<file path="src/rtl/mips_mem_arbiter.sv">
// Two-port (instruction fetch / data) arbiter onto one Avalon-MM RAM slave, one transaction at a time.
// Optional feature: define MEM_ARB_ROUND_ROBIN_EN for alternating grants; default build gives DATA fixed priority.
module mips_mem_arbiter #(
    parameter int ADDR_W = 32,
    parameter int DATA_W = 32
) (
    input  logic                clk,
    input  logic                reset_n,
    input  logic                i_read,
    input  logic [ADDR_W-1:0]   i_address,
    output logic                i_waitrequest,
    output logic [DATA_W-1:0]   i_readdata,
    input  logic                d_read,
    input  logic                d_write,
    input  logic [ADDR_W-1:0]   d_address,
    input  logic [DATA_W-1:0]   d_writedata,
    input  logic [DATA_W/8-1:0] d_byteenable,
    output logic                d_waitrequest,
    output logic [DATA_W-1:0]   d_readdata,
    output logic                m_read,
    output logic                m_write,
    output logic [ADDR_W-1:0]   m_address,
    output logic [DATA_W-1:0]   m_writedata,
    output logic [DATA_W/8-1:0] m_byteenable,
    input  logic                m_waitrequest,
    input  logic [DATA_W-1:0]   m_readdata
);

    typedef enum logic [1:0] {S_IDLE, S_ISSUE, S_RESP} state_e;
    typedef enum logic {OWN_DATA = 1'b0, OWN_INSTR = 1'b1} owner_e;

    state_e              state_q, state_d;
    owner_e              owner_q, owner_d;
    owner_e              grant;
    logic [DATA_W-1:0]   i_hold_q, i_hold_d;
    logic [DATA_W-1:0]   d_hold_q, d_hold_d;
    logic                i_pend, d_pend, issue_write;
`ifdef MEM_ARB_ROUND_ROBIN_EN
    owner_e              last_grant_q, last_grant_d;
`endif

    assign i_pend      = i_read;
    assign d_pend      = d_read | d_write;
    // A simultaneous d_read/d_write is a write.
    assign issue_write = (owner_q == OWN_DATA) && d_write;

    always_comb begin
        grant = OWN_DATA;
`ifdef MEM_ARB_ROUND_ROBIN_EN
        if (i_pend && d_pend)
            grant = (last_grant_q == OWN_DATA) ? OWN_INSTR : OWN_DATA;
        else if (i_pend)
            grant = OWN_INSTR;
`else
        if (!d_pend && i_pend)
            grant = OWN_INSTR;
`endif
    end

    always_comb begin
        state_d  = state_q;
        owner_d  = owner_q;
        i_hold_d = i_hold_q;
        d_hold_d = d_hold_q;
`ifdef MEM_ARB_ROUND_ROBIN_EN
        last_grant_d = last_grant_q;
`endif
        case (state_q)
            S_IDLE: begin
                if (i_pend || d_pend) begin
                    owner_d = grant;
                    state_d = S_ISSUE;
`ifdef MEM_ARB_ROUND_ROBIN_EN
                    last_grant_d = grant;
`endif
                end
            end
            S_ISSUE: begin
                if (!m_waitrequest)
                    state_d = issue_write ? S_IDLE : S_RESP;
            end
            S_RESP: begin
                state_d = S_IDLE;
                if (owner_q == OWN_INSTR) i_hold_d = m_readdata;
                else                      d_hold_d = m_readdata;
            end
            default: state_d = S_IDLE;
        endcase
    end

    always_ff @(posedge clk or negedge reset_n) begin
        if (!reset_n) begin
            state_q  <= S_IDLE;
            owner_q  <= OWN_DATA;
            i_hold_q <= '0;
            d_hold_q <= '0;
`ifdef MEM_ARB_ROUND_ROBIN_EN
            last_grant_q <= OWN_DATA;
`endif
        end else begin
            state_q  <= state_d;
            owner_q  <= owner_d;
            i_hold_q <= i_hold_d;
            d_hold_q <= d_hold_d;
`ifdef MEM_ARB_ROUND_ROBIN_EN
            last_grant_q <= last_grant_d;
`endif
        end
    end

    // Master side is only live in ISSUE, so reset forces it idle without waiting for an edge.
    always_comb begin
        m_read       = 1'b0;
        m_write      = 1'b0;
        m_address    = '0;
        m_writedata  = '0;
        m_byteenable = '0;
        if (state_q == S_ISSUE) begin
            if (owner_q == OWN_INSTR) begin
                m_read       = 1'b1;
                m_address    = i_address;
                m_byteenable = '1;
            end else begin
                m_write      = d_write;
                m_read       = d_read & ~d_write;
                m_address    = d_address;
                m_writedata  = d_writedata;
                m_byteenable = d_byteenable;
            end
        end
    end

    assign i_waitrequest = !((state_q == S_RESP) && (owner_q == OWN_INSTR));
    assign d_waitrequest = !(((state_q == S_RESP) && (owner_q == OWN_DATA)) ||
                             ((state_q == S_ISSUE) && issue_write && !m_waitrequest));

    assign i_readdata = ((state_q == S_RESP) && (owner_q == OWN_INSTR)) ? m_readdata : i_hold_q;
    assign d_readdata = ((state_q == S_RESP) && (owner_q == OWN_DATA))  ? m_readdata : d_hold_q;

endmodule

</file>
<file path="config.mk">
export PLATFORM = asap7
export DESIGN_NAME = mips_mem_arbiter
export DESIGN_NICKNAME = d
export VERILOG_FILES = /design/src/rtl/mips_mem_arbiter.sv
export SDC_FILE = /design/constraint.sdc
export NUM_CORES = 1
export LEC_CHECK = 0
export BUFFER_PORTS_ARGS = -buffer_cell BUFx2_ASAP7_75t_R
export CAP_MARGIN = 15
export CORE_MARGIN = 1.2
export CORE_UTILIZATION = 46
export CORNER = TC
export DETAILED_ROUTE_END_ITERATION = 8
export GPL_TIMING_DRIVEN = 0
export PLACE_DENSITY = 0.85
export SLEW_MARGIN = 40
export SYNTH_ARGS = -nofsm -noshare
export SYNTH_HDL_FRONTEND = slang
export SYNTH_SLANG_ARGS = --single-unit
</file>
<file path="constraint.sdc">
# times in ps, capacitances in fF
create_clock -name clk -period 285 [get_ports clk]
set_input_delay 42.75 -clock clk [delete_from_list [all_inputs] [get_ports clk]]
set_output_delay 42.75 -clock clk [all_outputs]
set_load 5 [all_outputs]
</file>
# Word-level counts from Yosys, hierarchy flattened
# Index checks and enable logic that the tools add are counted.
# Widths: inputs -> output; s select.
[word_totals]
reg_bits = 67
output_inout_bits = 136
elab_cells = 46
[op_classes]
eq_ne = 4
muxes = 17
bitwise = 4
reduce_logical = 17
[op_table]
columns = ["operator", "n"]
rows = [
  ["$mux 32", 6],
  ["$mux 4", 2],
  ["$reduce_and 2->1", 4],
  ["$logic_and 1x1->1", 6],
  ["$mux 2", 3],
  ["$mux 1", 5],
  ["$logic_not 1->1", 4],
  ["$ne 2x2->1 const B", 2],
  ["$pmux 2 s2", 1],
  ["$eq 2x1->1 const B", 1],
  ["$eq 2x2->1 const B", 1],
  ["$logic_not 2->1", 1],
  ["$logic_or 1x1->1", 2],
  ["$not 1->1", 2],
  ["$and 1x1->1", 1],
  ["$or 1x1->1", 1],
]

# Logic depth before layout (Yosys ltp)
# Gate-level depths: netlist of the first run.
[logic_depth]
ltp_word = 6
depth_mapped = 6

# Least setup slack after synthesis of the first run
# OpenSTA, ideal clock, no wires.
[synth_path]
path_kind = "reg2out"
from = "register state_q[1]"
to = "output port d_readdata[21]"
arrival_time_ps = 199.3
t_required_ps = 242.2
slack_ps = 42.9
path_stages_with_launch = 5
path_cell_list = "DFFASRHQNx1 > BUFx3 > OR3x2 > BUFx6f > AO21x2"
[synth_via]
elab_chain_cells = 3
[synth_lines]
columns = ["element", "line", "rtl"]
rows = [
  ["from (decl)", "32", "state_e state_q, state_d;"],
  ["from (signal assigned)", "101", "state_q <= state_d;"],
  ["$eq 2x2->1", "138", "assign d_readdata = ((state_q == S_RESP) && (owner_q == OWN_DATA)) ? m_readdata : d_hold_q;"],
  ["$logic_and 1x1->1", "138", ""],
  ["$mux 32", "138", ""],
  ["to (decl)", "19", "output logic [DATA_W-1:0] d_readdata,"],
]
# Every way passes these cells.

# Worst setup path after layout of the first run
[layout_path]
from = "register owner_q"
to = "output port d_readdata[14]"
[layout_via]
elab_chain_cells = 3
[layout_lines]
columns = ["element", "line", "rtl"]
rows = [
  ["from (decl)", "33", "owner_e owner_q, owner_d;"],
  ["from (signal assigned)", "102", "owner_q <= owner_d;"],
  ["$not 1->1 (no line)", "n/a", ""],
  ["$logic_and 1x1->1", "138", ""],
  ["$mux 32", "138", ""],
]
# Every way passes these cells.

==> results of run 1 <==
==> logic make-up after synthesis <==
group / Yosys count / synth area share
flops: 67 / 0.434
compound gates: 106 / 0.177
buf+inv: 112 / 0.116
simple gates: 170 / 0.273
other cells: 1 / 0.000747
==> per-stage QoR <==
step / std cells / utilization / hold WS, ps
5_1_grt: 927 / 0.803 / 6.63
2_1_floorplan: 522 / - / 21.6
3_5_place_dp: 879 / 0.678 / 49.7
6_report: 927 / 0.803 / 8.69
3_3_place_gp: 877 / 0.674 / 54.1
4_1_cts: 913 / 0.751 / 8.71
==> worst min-delay path by stage <==
stage                                     endpoint  slack [ps]  cells after the start
final                     i_hold_q[25]$_DFFE_PN0P_           9                      3
after global routing      i_hold_q[26]$_DFFE_PN0P_           7                      3
after CTS                 i_hold_q[25]$_DFFE_PN0P_           9                      3
after detailed placement  d_hold_q[27]$_DFFE_PN0P_          50                      1
after global placement    i_hold_q[23]$_DFFE_PN0P_          54                      1
after floorplan            d_hold_q[0]$_DFFE_PN0P_          22                      0
==> what timing repair did <==
item                                    4_1_cts  5_1_grt
pin swaps                                     5       25
hold buffers                                  2        0
endpoints found under the setup margin      136      136
gates resized for setup                     212      161
endpoints found under the hold margin        16        0
cloned                                        1        5
setup buffers                                16       11
==> flip-flops by register name, summed over array words and instances (netlist names) <==
name      cells
i_hold_q     32
state_q       2
owner_q       1
d_hold_q     32
==> Yosys cell counts <==
| cell type | number |
|---|---|
| AND3x4_ASAP7_75t_R | 1 |
| OA21x2_ASAP7_75t_R | 35 |
| TIEHIx1_ASAP7_75t_R | 1 |
| OR4x1_ASAP7_75t_R | 34 |
| BUFx2_ASAP7_75t_R | 22 |
| AOI21x1_ASAP7_75t_R | 2 |
| INVx2_ASAP7_75t_R | 2 |
| AO21x2_ASAP7_75t_R | 29 |
| OAI21x1_ASAP7_75t_R | 1 |
| OA211x2_ASAP7_75t_R | 3 |
| AND2x2_ASAP7_75t_R | 99 |
| BUFx3_ASAP7_75t_R | 14 |
| DFFASRHQNx1_ASAP7_75t_R | 67 |
| INVx1_ASAP7_75t_R | 67 |
| AND4x1_ASAP7_75t_R | 32 |
| AO21x1_ASAP7_75t_R | 36 |
| AND3x1_ASAP7_75t_R | 2 |
| INVx3_ASAP7_75t_R | 1 |
| NAND2x1_ASAP7_75t_R | 1 |
| OR3x2_ASAP7_75t_R | 1 |
| BUFx4f_ASAP7_75t_R | 1 |
| BUFx6f_ASAP7_75t_R | 5 |
==> layout make-up <==
cell class                      count  area [um^2]
Clock buffer                       13         1.57
Tap cell                           82         2.39
Tie cell                           67         2.93
Fill cell                         531         24.5
Multi-Input combinational cell    276         28.7
Sequential cell                    67         25.4
Timing Repair Buffer              310         30.8
Inverter                           70         3.19
Buffer                             40         4.68
Clock inverter                      2        0.204
==> routing by layer <==
layer  up-vias  share of wire  track usage
M1        2205              -            -
M2        3059           0.32        0.258
M3         606           0.46        0.229
M4         154           0.14       0.0559
M5           0          0.072       0.0622
M6           0              0            0
M7           -              0            0
==> power groups by stage <==
stage | clock network (mW) | registers (mW) | logic [mW]
2_1_floorplan | 0 | 0.534 | 1.15
3_3_place_gp | 0 | 0.537 | 1.55
3_5_place_dp | 0 | 0.540 | 1.56
4_1_cts | 0.205 | 0.531 | 1.85
5_1_grt | 0.215 | 0.538 | 2.12
6_report | 0.205 | 0.531 | 2.06
==> critical path, cell delays in order (launching register included) <==
cell	delay, ps
DFFASRHQNx1_ASAP7_75t_R	61
BUFx6f_ASAP7_75t_R	27
INVx6_ASAP7_75t_R	11
OR3x2_ASAP7_75t_R	47
BUFx6f_ASAP7_75t_R	27
AO21x2_ASAP7_75t_R	28
BUFx6f_ASAP7_75t_R	21
==> results.txt, run 1 <==
----------------------------------------------------
[Route]
  Avg Vias per Cell ... between 6 and 7
  Routed length per placed instance ... around 2.3 um
  Count of TritonRoute iterations in the first routing pass ... 4
  Iter 0 DRT Violations ... between 100 and 150
  DRC violations left ... 0
  Routed length on M3 ... ~970 um
  Count of nets left with antenna violations after detail routing ... 0
  Via count ... 6024
  Drt total wl ... 2090 um
  M4 wire length ... between 200 and 300 um
  M2 WL ... 674 um

[Global route]
  Gr usage total ... 0.122
  Wire length of the first global-routing pass ... ~3000 um
  Gr ovfl total ... 0
  Maximum number of pins on one net before global-route repair ... 30
  Via count of the first global-routing pass ... 5535

[STA]
  Slew Limit Fails ... 0
  Setup slack after layout ... -47.0 ps
  Fmax ... 3010 MHz
  Tightest slew margin relative to the limit ... 0.781
  Total Negative Setup Slacks ... -5223 ps
  Post-route clock skew ... 3.05 ps
  Post-layout min period ... about 330 ps
  RSZ-0062 raised after global routing ... true
  Number of failing setup endpoints in the final timing report ... ~140
  Hold violation count in the final report ... 0
  Final worst-path cycle share ... 1.16
  Slew @ Worst Pin ... between 70 and 80 ps

[Power and ir drop]
  Relative contribution of the clock network to total power ... 0.073
  Net switching share of the total power ... 0.422
  Fraction of power consumed by combinational cells ... 0.737
  VDD IR max ... between 0.015 and 0.02 V
  Reg power frac ... 0.190
  Switching power ... approximately 1.2 mW
  Leakage power of the design ... 94.9 nW
  Internal power of the cells ... ~1.6 mW
  Overall power of the completed layout ... ~2.8 mW
  Pwr Density ... roughly 28000 nW/um^2

[Clocking]
  Clock transition at path regs ... about 22 ps
  H-tree levels ... 3
  Later-pin clock latency in the skew report ... 62 ps
  Max Buffers Root-to-Sink ... 2
  Clock net sink count ... 67
  Num CTS Buffers ... 9
  Clock Tree Root ... BUFx4_ASAP7_75t_R
  Clock tree from TritonCTS ... done

[Critical path]
  Setup slack, reg-to-reg ... around 47 ps
  Critical Path RT ... 242 ps
  Worst reg2reg path startpoint ... owner_q$_DFFE_PN0P_
  Worst setup path class ... flip-flop to output port
  Endpoint of the lowest-slack register-to-register path ... d_hold_q[0]$_DFFE_PN0P_
  End point of the critical path ... d_readdata[14]
  Path depth of the worst reg2reg path ... 7
  Endpoint kind of the worst setup timing path ... output port
  Startpoint Class ... flip-flop
  Data arrival, critical path ... 289 ps
  Crit Path Max Fanout ... 10
  Startpoint of the most critical setup path ... owner_q$_DFFE_PN0P_

[Synthesis]
  Top cell type's share of synthesized area ... 0.434
  #FFs+latches synth ... 67
  Yosys warns ... 1
  Post-Synthesis Cells ... ~460
  Synth area leader ... DFFASRHQNx1_ASAP7_75t_R
  Number of distinct library cell variants in the gate-level netlist after synthesis ... 22
  Netlist area before placement ... between 50 and 60 um^2
  Sequential area share after synthesis ... 0.434
  Synth top area cells ... DFFASRHQNx1_ASAP7_75t_R, AND2x2_ASAP7_75t_R, OA21x2_ASAP7_75t_R
  Post-Synthesis Mean Instance Area ... 0.128 um^2

[Cells and area]
  Net total in the final layout ... between 900 and 1k
  Syn-to-layout area delta ... 70.5%
  Fin area ... ~100 um^2
  Share of post-route cells with drive strength above 1 ... 0.637
  Most frequent standard cell in the layout excluding fill and tap cells ... BUFx2_ASAP7_75t_R
  Commonest cells after routing, fill and taps aside ... BUFx2_ASAP7_75t_R, BUFx6f_ASAP7_75t_R, DFFASRHQNx1_ASAP7_75t_R, TIEHIx1_ASAP7_75t_R, INVx1_ASAP7_75t_R
  Number of antenna cells inserted ... 0

[Floorplanning]
  Floorplan Core Area ... approximately 120 um^2
  Top Ports ... roughly 270
  Die width ... 13.7 um
  Placement Rows ... 41
  Initial cell density of the core ... 0.471
  Die Height ... ~14 um
  Die area ... between 150 and 200 um^2

[Placement]
  Pre-CTS worst setup slack ... between 8 and 9 ps
  Total cell area at the placement stage ... between 80 and 90 um^2
  Half-perimeter wire length after detailed placement ... approximately 1600 um
  Routability cong. ... around 0.57
  Number of I/O port buffers ... between 200 and 300

[Run]
  Max-cap violations ... 0

[Outcome]
  Outcome ... finished with violations
  Violations in the final reports ... setup timing

[Hold path]
  Type of the tightest min-delay check ... input pin to asynchronous set/reset pin

----------------------------------------------------
No activity file was read; power rests on OpenSTA's default activity.
==> run 2, diff against run 1 <==
--- a/config.mk
+++ b/config.mk
@@ -10,6 +10,7 @@
 export CORE_MARGIN = 1.2
 export CORE_UTILIZATION = 46
 export CORNER = TC
+export CTS_CLUSTER_SIZE = 16
 export DETAILED_ROUTE_END_ITERATION = 8
 export GPL_TIMING_DRIVEN = 0
 export PLACE_DENSITY = 0.85
==> constraint.sdc (replaced) <==
# times in ps, capacitances in fF
create_clock -name clk -period 285 [get_ports clk]
set_input_delay 14.25 -clock clk [delete_from_list [all_inputs] [get_ports clk]]
set_output_delay 14.25 -clock clk [all_outputs]
set_load 5 [all_outputs]
==> run 2 against run 1 <==
- the run still ends with setup timing unresolved
- flip-flop and latch count stayed put
- critical endpoint unchanged
- largest power group unchanged
- clock power hardly changed
- via count is 2.6% higher
==> results.txt, run 2 (synthesis results as in run 1) <==
----------------------------------------------------
[Route]
  Via count ... 6182 (+2.6%)
  Count of nets left with antenna violations after detail routing ... 0 (unchanged)
  Drt total wl ... 2110 um (+0.91%)
  Iter 0 DRT Violations ... 100 (-5.7%)
  Routed length per placed instance ... 2.20 um (-2.0%)
  Routed length on M3 ... 992 um (+2.5%)
  M4 wire length ... 300 um (+2.7%)
  Avg Vias per Cell ... 6.47 (-0.39%)
  Count of TritonRoute iterations in the first routing pass ... 4 (unchanged)
  M2 WL ... 661 um (-1.9%)
  DRC violations left ... 0 (unchanged)

[Hold path]
  Type of the tightest min-delay check ... input pin to flip-flop

[Critical path]
  Most frequent cell on the critical path ... BUFx6f_ASAP7_75t_R
  Number of buffers and inverters on the critical path ... 3 (-1)
  Data arrival, critical path ... 289 ps (about the same)
  Crit Path Max Fanout ... 10 (unchanged)
  Startpoint Class ... flip-flop
  Worst setup path class ... flip-flop to output port
  Endpoint kind of the worst setup timing path ... output port
  Worst-path cell chain ... BUFx6f -> OR3x2 -> BUFx6f -> AO21x2 -> BUFx6f
  Crit-path max cell delay ... 73 ps (+13 ps)
  Highest-delay cell along the critical path ... DFFASRHQNx1_ASAP7_75t_R
  Cell family contributing the most delay on the critical path ... buffers and inverters
  Critical Path RT ... 271 ps (+28 ps)

[Power and ir drop]
  Pwr Density ... 27100 nW/um^2 (-3.4%)
  Overall power of the completed layout ... 2.66 mW (-5.0%)
  VDD IR max ... 0.0150 V (-9.9%)
  Leakage power of the design ... 89.0 nW (-6.2%)

[Cells and area]
  Syn-to-layout area delta ... 67.8%
  Registers with the most flip-flops ... d_hold_q: 32 flops, i_hold_q: 32 flops, state_q: 2 flops
  Most frequent standard cell in the layout excluding fill and tap cells ... BUFx2_ASAP7_75t_R
  Number of antenna cells inserted ... 0 (unchanged)
  Commonest cells after routing, fill and taps aside ... BUFx2_ASAP7_75t_R, BUFx6f_ASAP7_75t_R, AND2x2_ASAP7_75t_R
  Net total in the final layout ... 1007 (+2.9%)
  Share of post-route cells with drive strength above 1 ... 0.647 (+0.0105)
  Fill cell total of the finished layout ... 549 (+3.4%)
  Fin area ... 98.3 um^2 (-1.6%)
  Number of non-filler instances in the completed layout ... 955 (+3.0%)

[Global route]
  Via count of the first global-routing pass ... 5703 (+3.0%)
  Gr usage total ... 0.126 (+0.00370)
  Gr ovfl total ... 0 (unchanged)
  Wire length of the first global-routing pass ... 3050 um (+3.2%)
  Maximum number of pins on one net before global-route repair ... 30 (unchanged)

[Floorplanning]
  Die Height ... 13.7 um (unchanged)
  Initial cell density of the core ... 0.471 (unchanged)
  Floorplan Core Area ... 124 um^2 (unchanged)
  Top Ports ... 274 (unchanged)
  Die width ... 13.7 um (unchanged)
  Placement Rows ... 41 (unchanged)
  Die area ... 187 um^2 (unchanged)

[STA]
  Final worst-path cycle share ... 1.06 (-0.101)
  Fmax ... 3300 MHz (+9.5%)
  Slew @ Worst Pin ... 68.1 ps (-2.15 ps)
  Tightest slew margin relative to the limit ... 0.787 (+0.00672)
  Hold violation count in the final report ... 0 (unchanged)
  Worst-case hold slack ... 6.77 ps (-1.92 ps)
  Post-layout min period ... 303 ps (-28.9 ps)
  RSZ-0062 raised after global routing ... true
  Number of failing setup endpoints in the final timing report ... 101 (-26%)
  Post-route clock skew ... 2.77 ps (-0.282 ps)
  Setup slack after layout ... -18.1 ps (+28.9 ps)
  Slew Limit Fails ... 0 (unchanged)

[Run]
  Max-cap violations ... 0 (unchanged)

[Clocking]
  Clock Tree Root ... BUFx4_ASAP7_75t_R
  H-tree levels ... 3 (unchanged)
  Clock transition at path regs ... 22 ps (about the same)
  Max Buffers Root-to-Sink ... 2 (unchanged)
  Num CTS Buffers ... 9 (unchanged)
  Later-pin clock latency in the skew report ... 61 ps (about the same)
  Clock net sink count ... 67 (unchanged)
  Clock tree from TritonCTS ... done

[Placement]
  Number of I/O port buffers ... 273 (unchanged)
  Total cell area at the placement stage ... 84.4 um^2 (unchanged)
  # placed instances ... 879 (unchanged)
  Pre-CTS worst setup slack ... 36.8 ps (+28.5 ps)
  Routability cong. ... 0.571 (unchanged)
  Half-perimeter wire length after detailed placement ... 1550 um (unchanged)

[Outcome]
  Outcome ... finished with violations
  Violations in the final reports ... setup timing

----------------------------------------------------
==> run 2: changes by cell type in the layout (fill, tap and decap cells not counted), moves of 2 or more <==
cell / before / now
AND2x2_ASAP7_75t_R: 60 / 75
AND2x4_ASAP7_75t_R: 39 / 24
BUFx12f_ASAP7_75t_R: 8 / 1
BUFx2_ASAP7_75t_R: 180 / 233
BUFx4f_ASAP7_75t_R: 3 / 5
BUFx6f_ASAP7_75t_R: 98 / 78
==> run 2: path summary, 6_finish.rpt <==
path	slack, ps	depth (start not counted)	endpoint	from
max in group asynchronous	232	5	state_q[1]$_DFFE_PN0P_	reset_n
setup reg to reg	37	6	owner_q$_DFFE_PN0P_	state_q[0]$_DFFE_PN0P_
hold / removal	7	3	i_hold_q[0]$_DFFE_PN0P_	m_readdata[0]
min in group asynchronous	12	5	i_hold_q[25]$_DFFE_PN0P_	reset_n
hold reg to reg	55	1	d_hold_q[23]$_DFFE_PN0P_	d_hold_q[23]$_DFFE_PN0P_
setup / recovery	-18	5	d_readdata[14]	state_q[1]$_DFFE_PN0P_
==> run 2: final cells by class <==
class / count / area, um^2 / area share
clock inverters: 2 / 0.204 / 0.00208
repair buffers: 336 / 30.2 / 0.307
flip-flops and latches: 67 / 25.4 / 0.258
tie cells: 67 / 2.93 / 0.0298
plain buffers: 42 / 4.64 / 0.0472
well taps: 82 / 2.39 / 0.0243
inverters: 70 / 3.15 / 0.0320
clock buffers: 13 / 1.57 / 0.0160
multi-input cells: 276 / 27.9 / 0.283
==> run 2: worst min-delay path, cell delays in order <==
cell                delay (ps)
BUFx2_ASAP7_75t_R           15
OR4x1_ASAP7_75t_R           16
OA21x2_ASAP7_75t_R          20
==> run 2: what timing repair did <==
action                                  4_1_cts  5_1_grt
setup buffers                                10        5
endpoints found under the setup margin      128      133
hold endpoints to repair                    101        2
hold buffers                                 40        2
gates cloned                                  0        4
pin swaps                                     1       16
resized for setup                           139      142
==> run 2: metal layers <==
layer  track usage  part of all wire  up-vias
M1               -                 -     2261
M2           0.261              0.31     3098
M3           0.243              0.47      656
M4          0.0582              0.14      163
M5          0.0598             0.071        4
M6               0                 0        0
M7               0                 0        -
==> run 2: power breakdown <==
part           switching, mW  internal, mW  leakage (nW)  total [mW]
clock                  0.100         0.105          2.25       0.205
combinational           1.01         0.913          75.1        1.92
sequential            0.0461         0.486          11.7       0.532
total                   1.15          1.50          89.0        2.66
==> run 2: through the flow <==
stage	util	setup TNS (ps)
CTS	0.749	-1556
global placement	0.674	0
floorplan	-	0
global route	0.791	-2404
detailed placement	0.678	0
finish	0.791	-1231
==> run 3, diff against run 2 <==
--- a/config.mk
+++ b/config.mk
@@ -8,12 +8,12 @@
 export BUFFER_PORTS_ARGS = -buffer_cell BUFx2_ASAP7_75t_R
 export CAP_MARGIN = 15
 export CORE_MARGIN = 1.2
-export CORE_UTILIZATION = 46
+export CORE_UTILIZATION = 45
 export CORNER = TC
 export CTS_CLUSTER_SIZE = 16
 export DETAILED_ROUTE_END_ITERATION = 8
 export GPL_TIMING_DRIVEN = 0
-export PLACE_DENSITY = 0.85
+export PLACE_DENSITY = 0.83
 export SLEW_MARGIN = 40
 export SYNTH_ARGS = -nofsm -noshare
 export SYNTH_HDL_FRONTEND = slang
==> run 3 against run 2 <==
- routed wire length is 5.9% higher
- setup slack worse by 7.2 ps
- global-route usage is 0.27 points lower
- die area up 1.8%
- first-iteration DRC count shrank 23%
- the run still ends with setup timing unresolved
- critical path type unchanged
- critical path depth increased by 1
==> results.txt, run 3 (synthesis results as in run 1) <==
----------------------------------------------------
[Cells and area]
  Fill cell total of the finished layout ... 542 (-1.3%)
  Fin area ... 103 um^2 (+4.4%)
  Number of antenna cells inserted ... 0 (unchanged)
  Most frequent standard cell in the layout excluding fill and tap cells ... BUFx2_ASAP7_75t_R
  Commonest cells after routing, fill and taps aside ... BUFx2_ASAP7_75t_R, BUFx6f_ASAP7_75t_R, AND2x2_ASAP7_75t_R
  Share of post-route cells with drive strength above 1 ... 0.651 (+0.00400)
  Net total in the final layout ... 1016 (+0.89%)
  Registers with the most flip-flops ... d_hold_q: 32 flops, i_hold_q: 32 flops, state_q: 2 flops
  Syn-to-layout area delta ... 75.3%

[Floorplanning]
  Top Ports ... 274 (unchanged)
  Die width ... 13.8 um (+0.91%)
  Placement Rows ... 41 (unchanged)
  Die area ... 191 um^2 (+1.8%)
  Die Height ... 13.8 um (+0.91%)
  Floorplan Core Area ... 126 um^2 (+0.96%)
  Initial cell density of the core ... 0.467 (-0.00449)

[Power and ir drop]
  Net switching share of the total power ... 0.424 (-0.00988)
  Reg power frac ... 0.187 (-0.013)
  Overall power of the completed layout ... 2.85 mW (+7.3%)
  Fraction of power consumed by combinational cells ... 0.739 (+0.016)
  Pwr Density ... 27800 nW/um^2 (+2.7%)
  Relative contribution of the clock network to total power ... 0.074 (-0.003)
  VDD IR max ... 0.00850 V (-43%)
  Internal power of the cells ... 1.64 mW (+9.2%)
  Switching power ... 1.21 mW (+4.9%)
  Leakage power of the design ... 98.0 nW (+10%)

[Placement]
  Total cell area at the placement stage ... 84.3 um^2 (about the same)
  Number of I/O port buffers ... 273 (unchanged)
  Routability cong. ... 0.639 (+12%)
  Pre-CTS worst setup slack ... 30.3 ps (-6.49 ps)
  Half-perimeter wire length after detailed placement ... 1590 um (+2.1%)

[Route]
  Drt total wl ... 2230 um (+5.9%)
  Routed length on M3 ... 1060 um (+7.2%)
  M2 WL ... 727 um (+10%)
  Iter 0 DRT Violations ... 77 (-23%)
  DRC violations left ... 0 (unchanged)
  Count of nets left with antenna violations after detail routing ... 0 (unchanged)
  Avg Vias per Cell ... 6.53 (+0.88%)
  M4 wire length ... 291 um (-3.0%)
  Highest routed layer ... M5
  Count of TritonRoute iterations in the first routing pass ... 3 (-1)
  Via count ... 6302 (+1.9%)
  Routed length per placed instance ... 2.31 um (+4.8%)

[Critical path]
  Worst setup path class ... flip-flop to output port
  Crit-path max cell delay ... 68 ps (-5 ps)
  Cell family contributing the most delay on the critical path ... buffers and inverters
  Data arrival, critical path ... 296 ps (+7 ps)
  Highest-delay cell along the critical path ... DFFASRHQNx1_ASAP7_75t_R
  Worst-path cell chain ... BUFx6f -> INVx5 -> OR3x2 -> BUFx6f -> AO21x2 -> BUFx6f
  Worst reg2reg path startpoint ... state_q[0]$_DFFE_PN0P_
  Endpoint kind of the worst setup timing path ... output port
  Critical Path RT ... 271 ps (about the same)
  Crit Path Max Fanout ... 10 (unchanged)
  Most frequent cell on the critical path ... BUFx6f_ASAP7_75t_R
  Number of buffers and inverters on the critical path ... 4 (+1)
  Startpoint Class ... flip-flop
  Startpoint of the most critical setup path ... owner_q$_DFFE_PN0P_

[Global route]
  Via count of the first global-routing pass ... 5695 (-0.14%)
  Maximum number of pins on one net before global-route repair ... 24 (-20%)
  Wire length of the first global-routing pass ... 3000 um (-1.4%)
  Gr ovfl total ... 0 (unchanged)
  Gr usage total ... 0.123 (-0.00268)

[Outcome]
  Violations in the final reports ... setup timing
  Outcome ... finished with violations

[Clocking]
  Clock net sink count ... 67 (unchanged)
  Clock transition at path regs ... 27 ps (+5 ps)
  Clock Tree Root ... BUFx4_ASAP7_75t_R
  Num CTS Buffers ... 9 (unchanged)
  H-tree levels ... 3 (unchanged)
  Later-pin clock latency in the skew report ... 63 ps (+2 ps)
  Max Buffers Root-to-Sink ... 2 (unchanged)
  Clock tree from TritonCTS ... done

[STA]
  Number of failing setup endpoints in the final timing report ... 134 (+33%)
  Slew Limit Fails ... 0 (unchanged)
  RSZ-0062 raised after global routing ... true
  Slew @ Worst Pin ... 103 ps (+35.0 ps)
  Post-route clock skew ... 3.27 ps (+0.495 ps)
  Tightest slew margin relative to the limit ... 0.678 (-0.109)
  Total Negative Setup Slacks ... -2238 ps (-1007 ps)
  Post-layout min period ... 310 ps (+7.21 ps)
  Hold violation count in the final report ... 0 (unchanged)
  Final worst-path cycle share ... 1.09 (+0.0253)
  Worst-case hold slack ... 3.76 ps (-3.01 ps)
  Fmax ... 3220 MHz (-2.3%)
  Setup slack after layout ... -25.3 ps (-7.21 ps)

[Hold path]
  Hold Path Origin ... m_readdata[0]
  Type of the tightest min-delay check ... input pin to flip-flop

[Run]
  Max-cap violations ... 0 (unchanged)

----------------------------------------------------
run 3: what timing repair did:
action                     4_1_cts  5_1_grt
hold endpoints to repair       102        0
hold buffers                    42        0
setup endpoints to repair      136      136
gates cloned                     1       11
pin swaps                        1        2
setup buffers                    4       12
gates resized for setup        131      292
run 3: worst paths after layout:
check | to | slack, ps | depth (start not counted)
worst max register to register | owner_q$_DFFE_PN0P_ | 52 | 5
worst min-delay path | d_hold_q[0]$_DFFE_PN0P_ | 4 | 4
min in group asynchronous | i_hold_q[2]$_DFFE_PN0P_ | 10 | 5
worst max-delay path | d_readdata[30] | -25 | 6
max in group asynchronous | i_hold_q[13]$_DFFE_PN0P_ | 217 | 5
worst min register to register | d_hold_q[23]$_DFFE_PN0P_ | 58 | 1
run 3: power by group through the flow:
stage	registers [mW]	clock network, mW	logic (mW)
after global routing	0.541	0.220	2.17
after CTS	0.532	0.211	1.74
final	0.534	0.211	2.11
after global placement	0.538	0	1.55
after floorplan	0.534	0	1.15
after detailed placement	0.540	0	1.57
run 3: worst min-delay path, delay by kind of cell:
family / cells / cell delay [ps]
compound gates: 1 / 20
buf+inv: 2 / 34
simple gates: 1 / 16
run 3: cell type report:
class	instances	area [um^2]	area share
clock buffers	11	1.33	0.0129
clock inverters	5	0.729	0.00710
multi-input cells	277	26.7	0.260
flip-flops and latches	67	25.4	0.247
repair inverters	1	0.0583	0.000568
well taps	82	2.39	0.0233
tie cells	67	2.93	0.0285
repair buffers	343	34.5	0.336
plain buffers	42	5.53	0.0538
inverters	70	3.15	0.0307
run 3: metal layers:
| metal | up-vias | global-route usage |
|---|---|---|
| M1 | 2282 | - |
| M2 | 3229 | 0.258 |
| M3 | 633 | 0.247 |
| M4 | 158 | 0.0501 |
| M5 | 0 | 0.0508 |
| M6 | 0 | 0 |
| M7 | - | 0 |
run 3: through the flow:
step | utilization | cells
finish | 0.818 | 965
global route | 0.818 | 965
CTS | 0.739 | 942
detailed placement | 0.672 | 879
global placement | 0.667 | 877
floorplan | - | 522
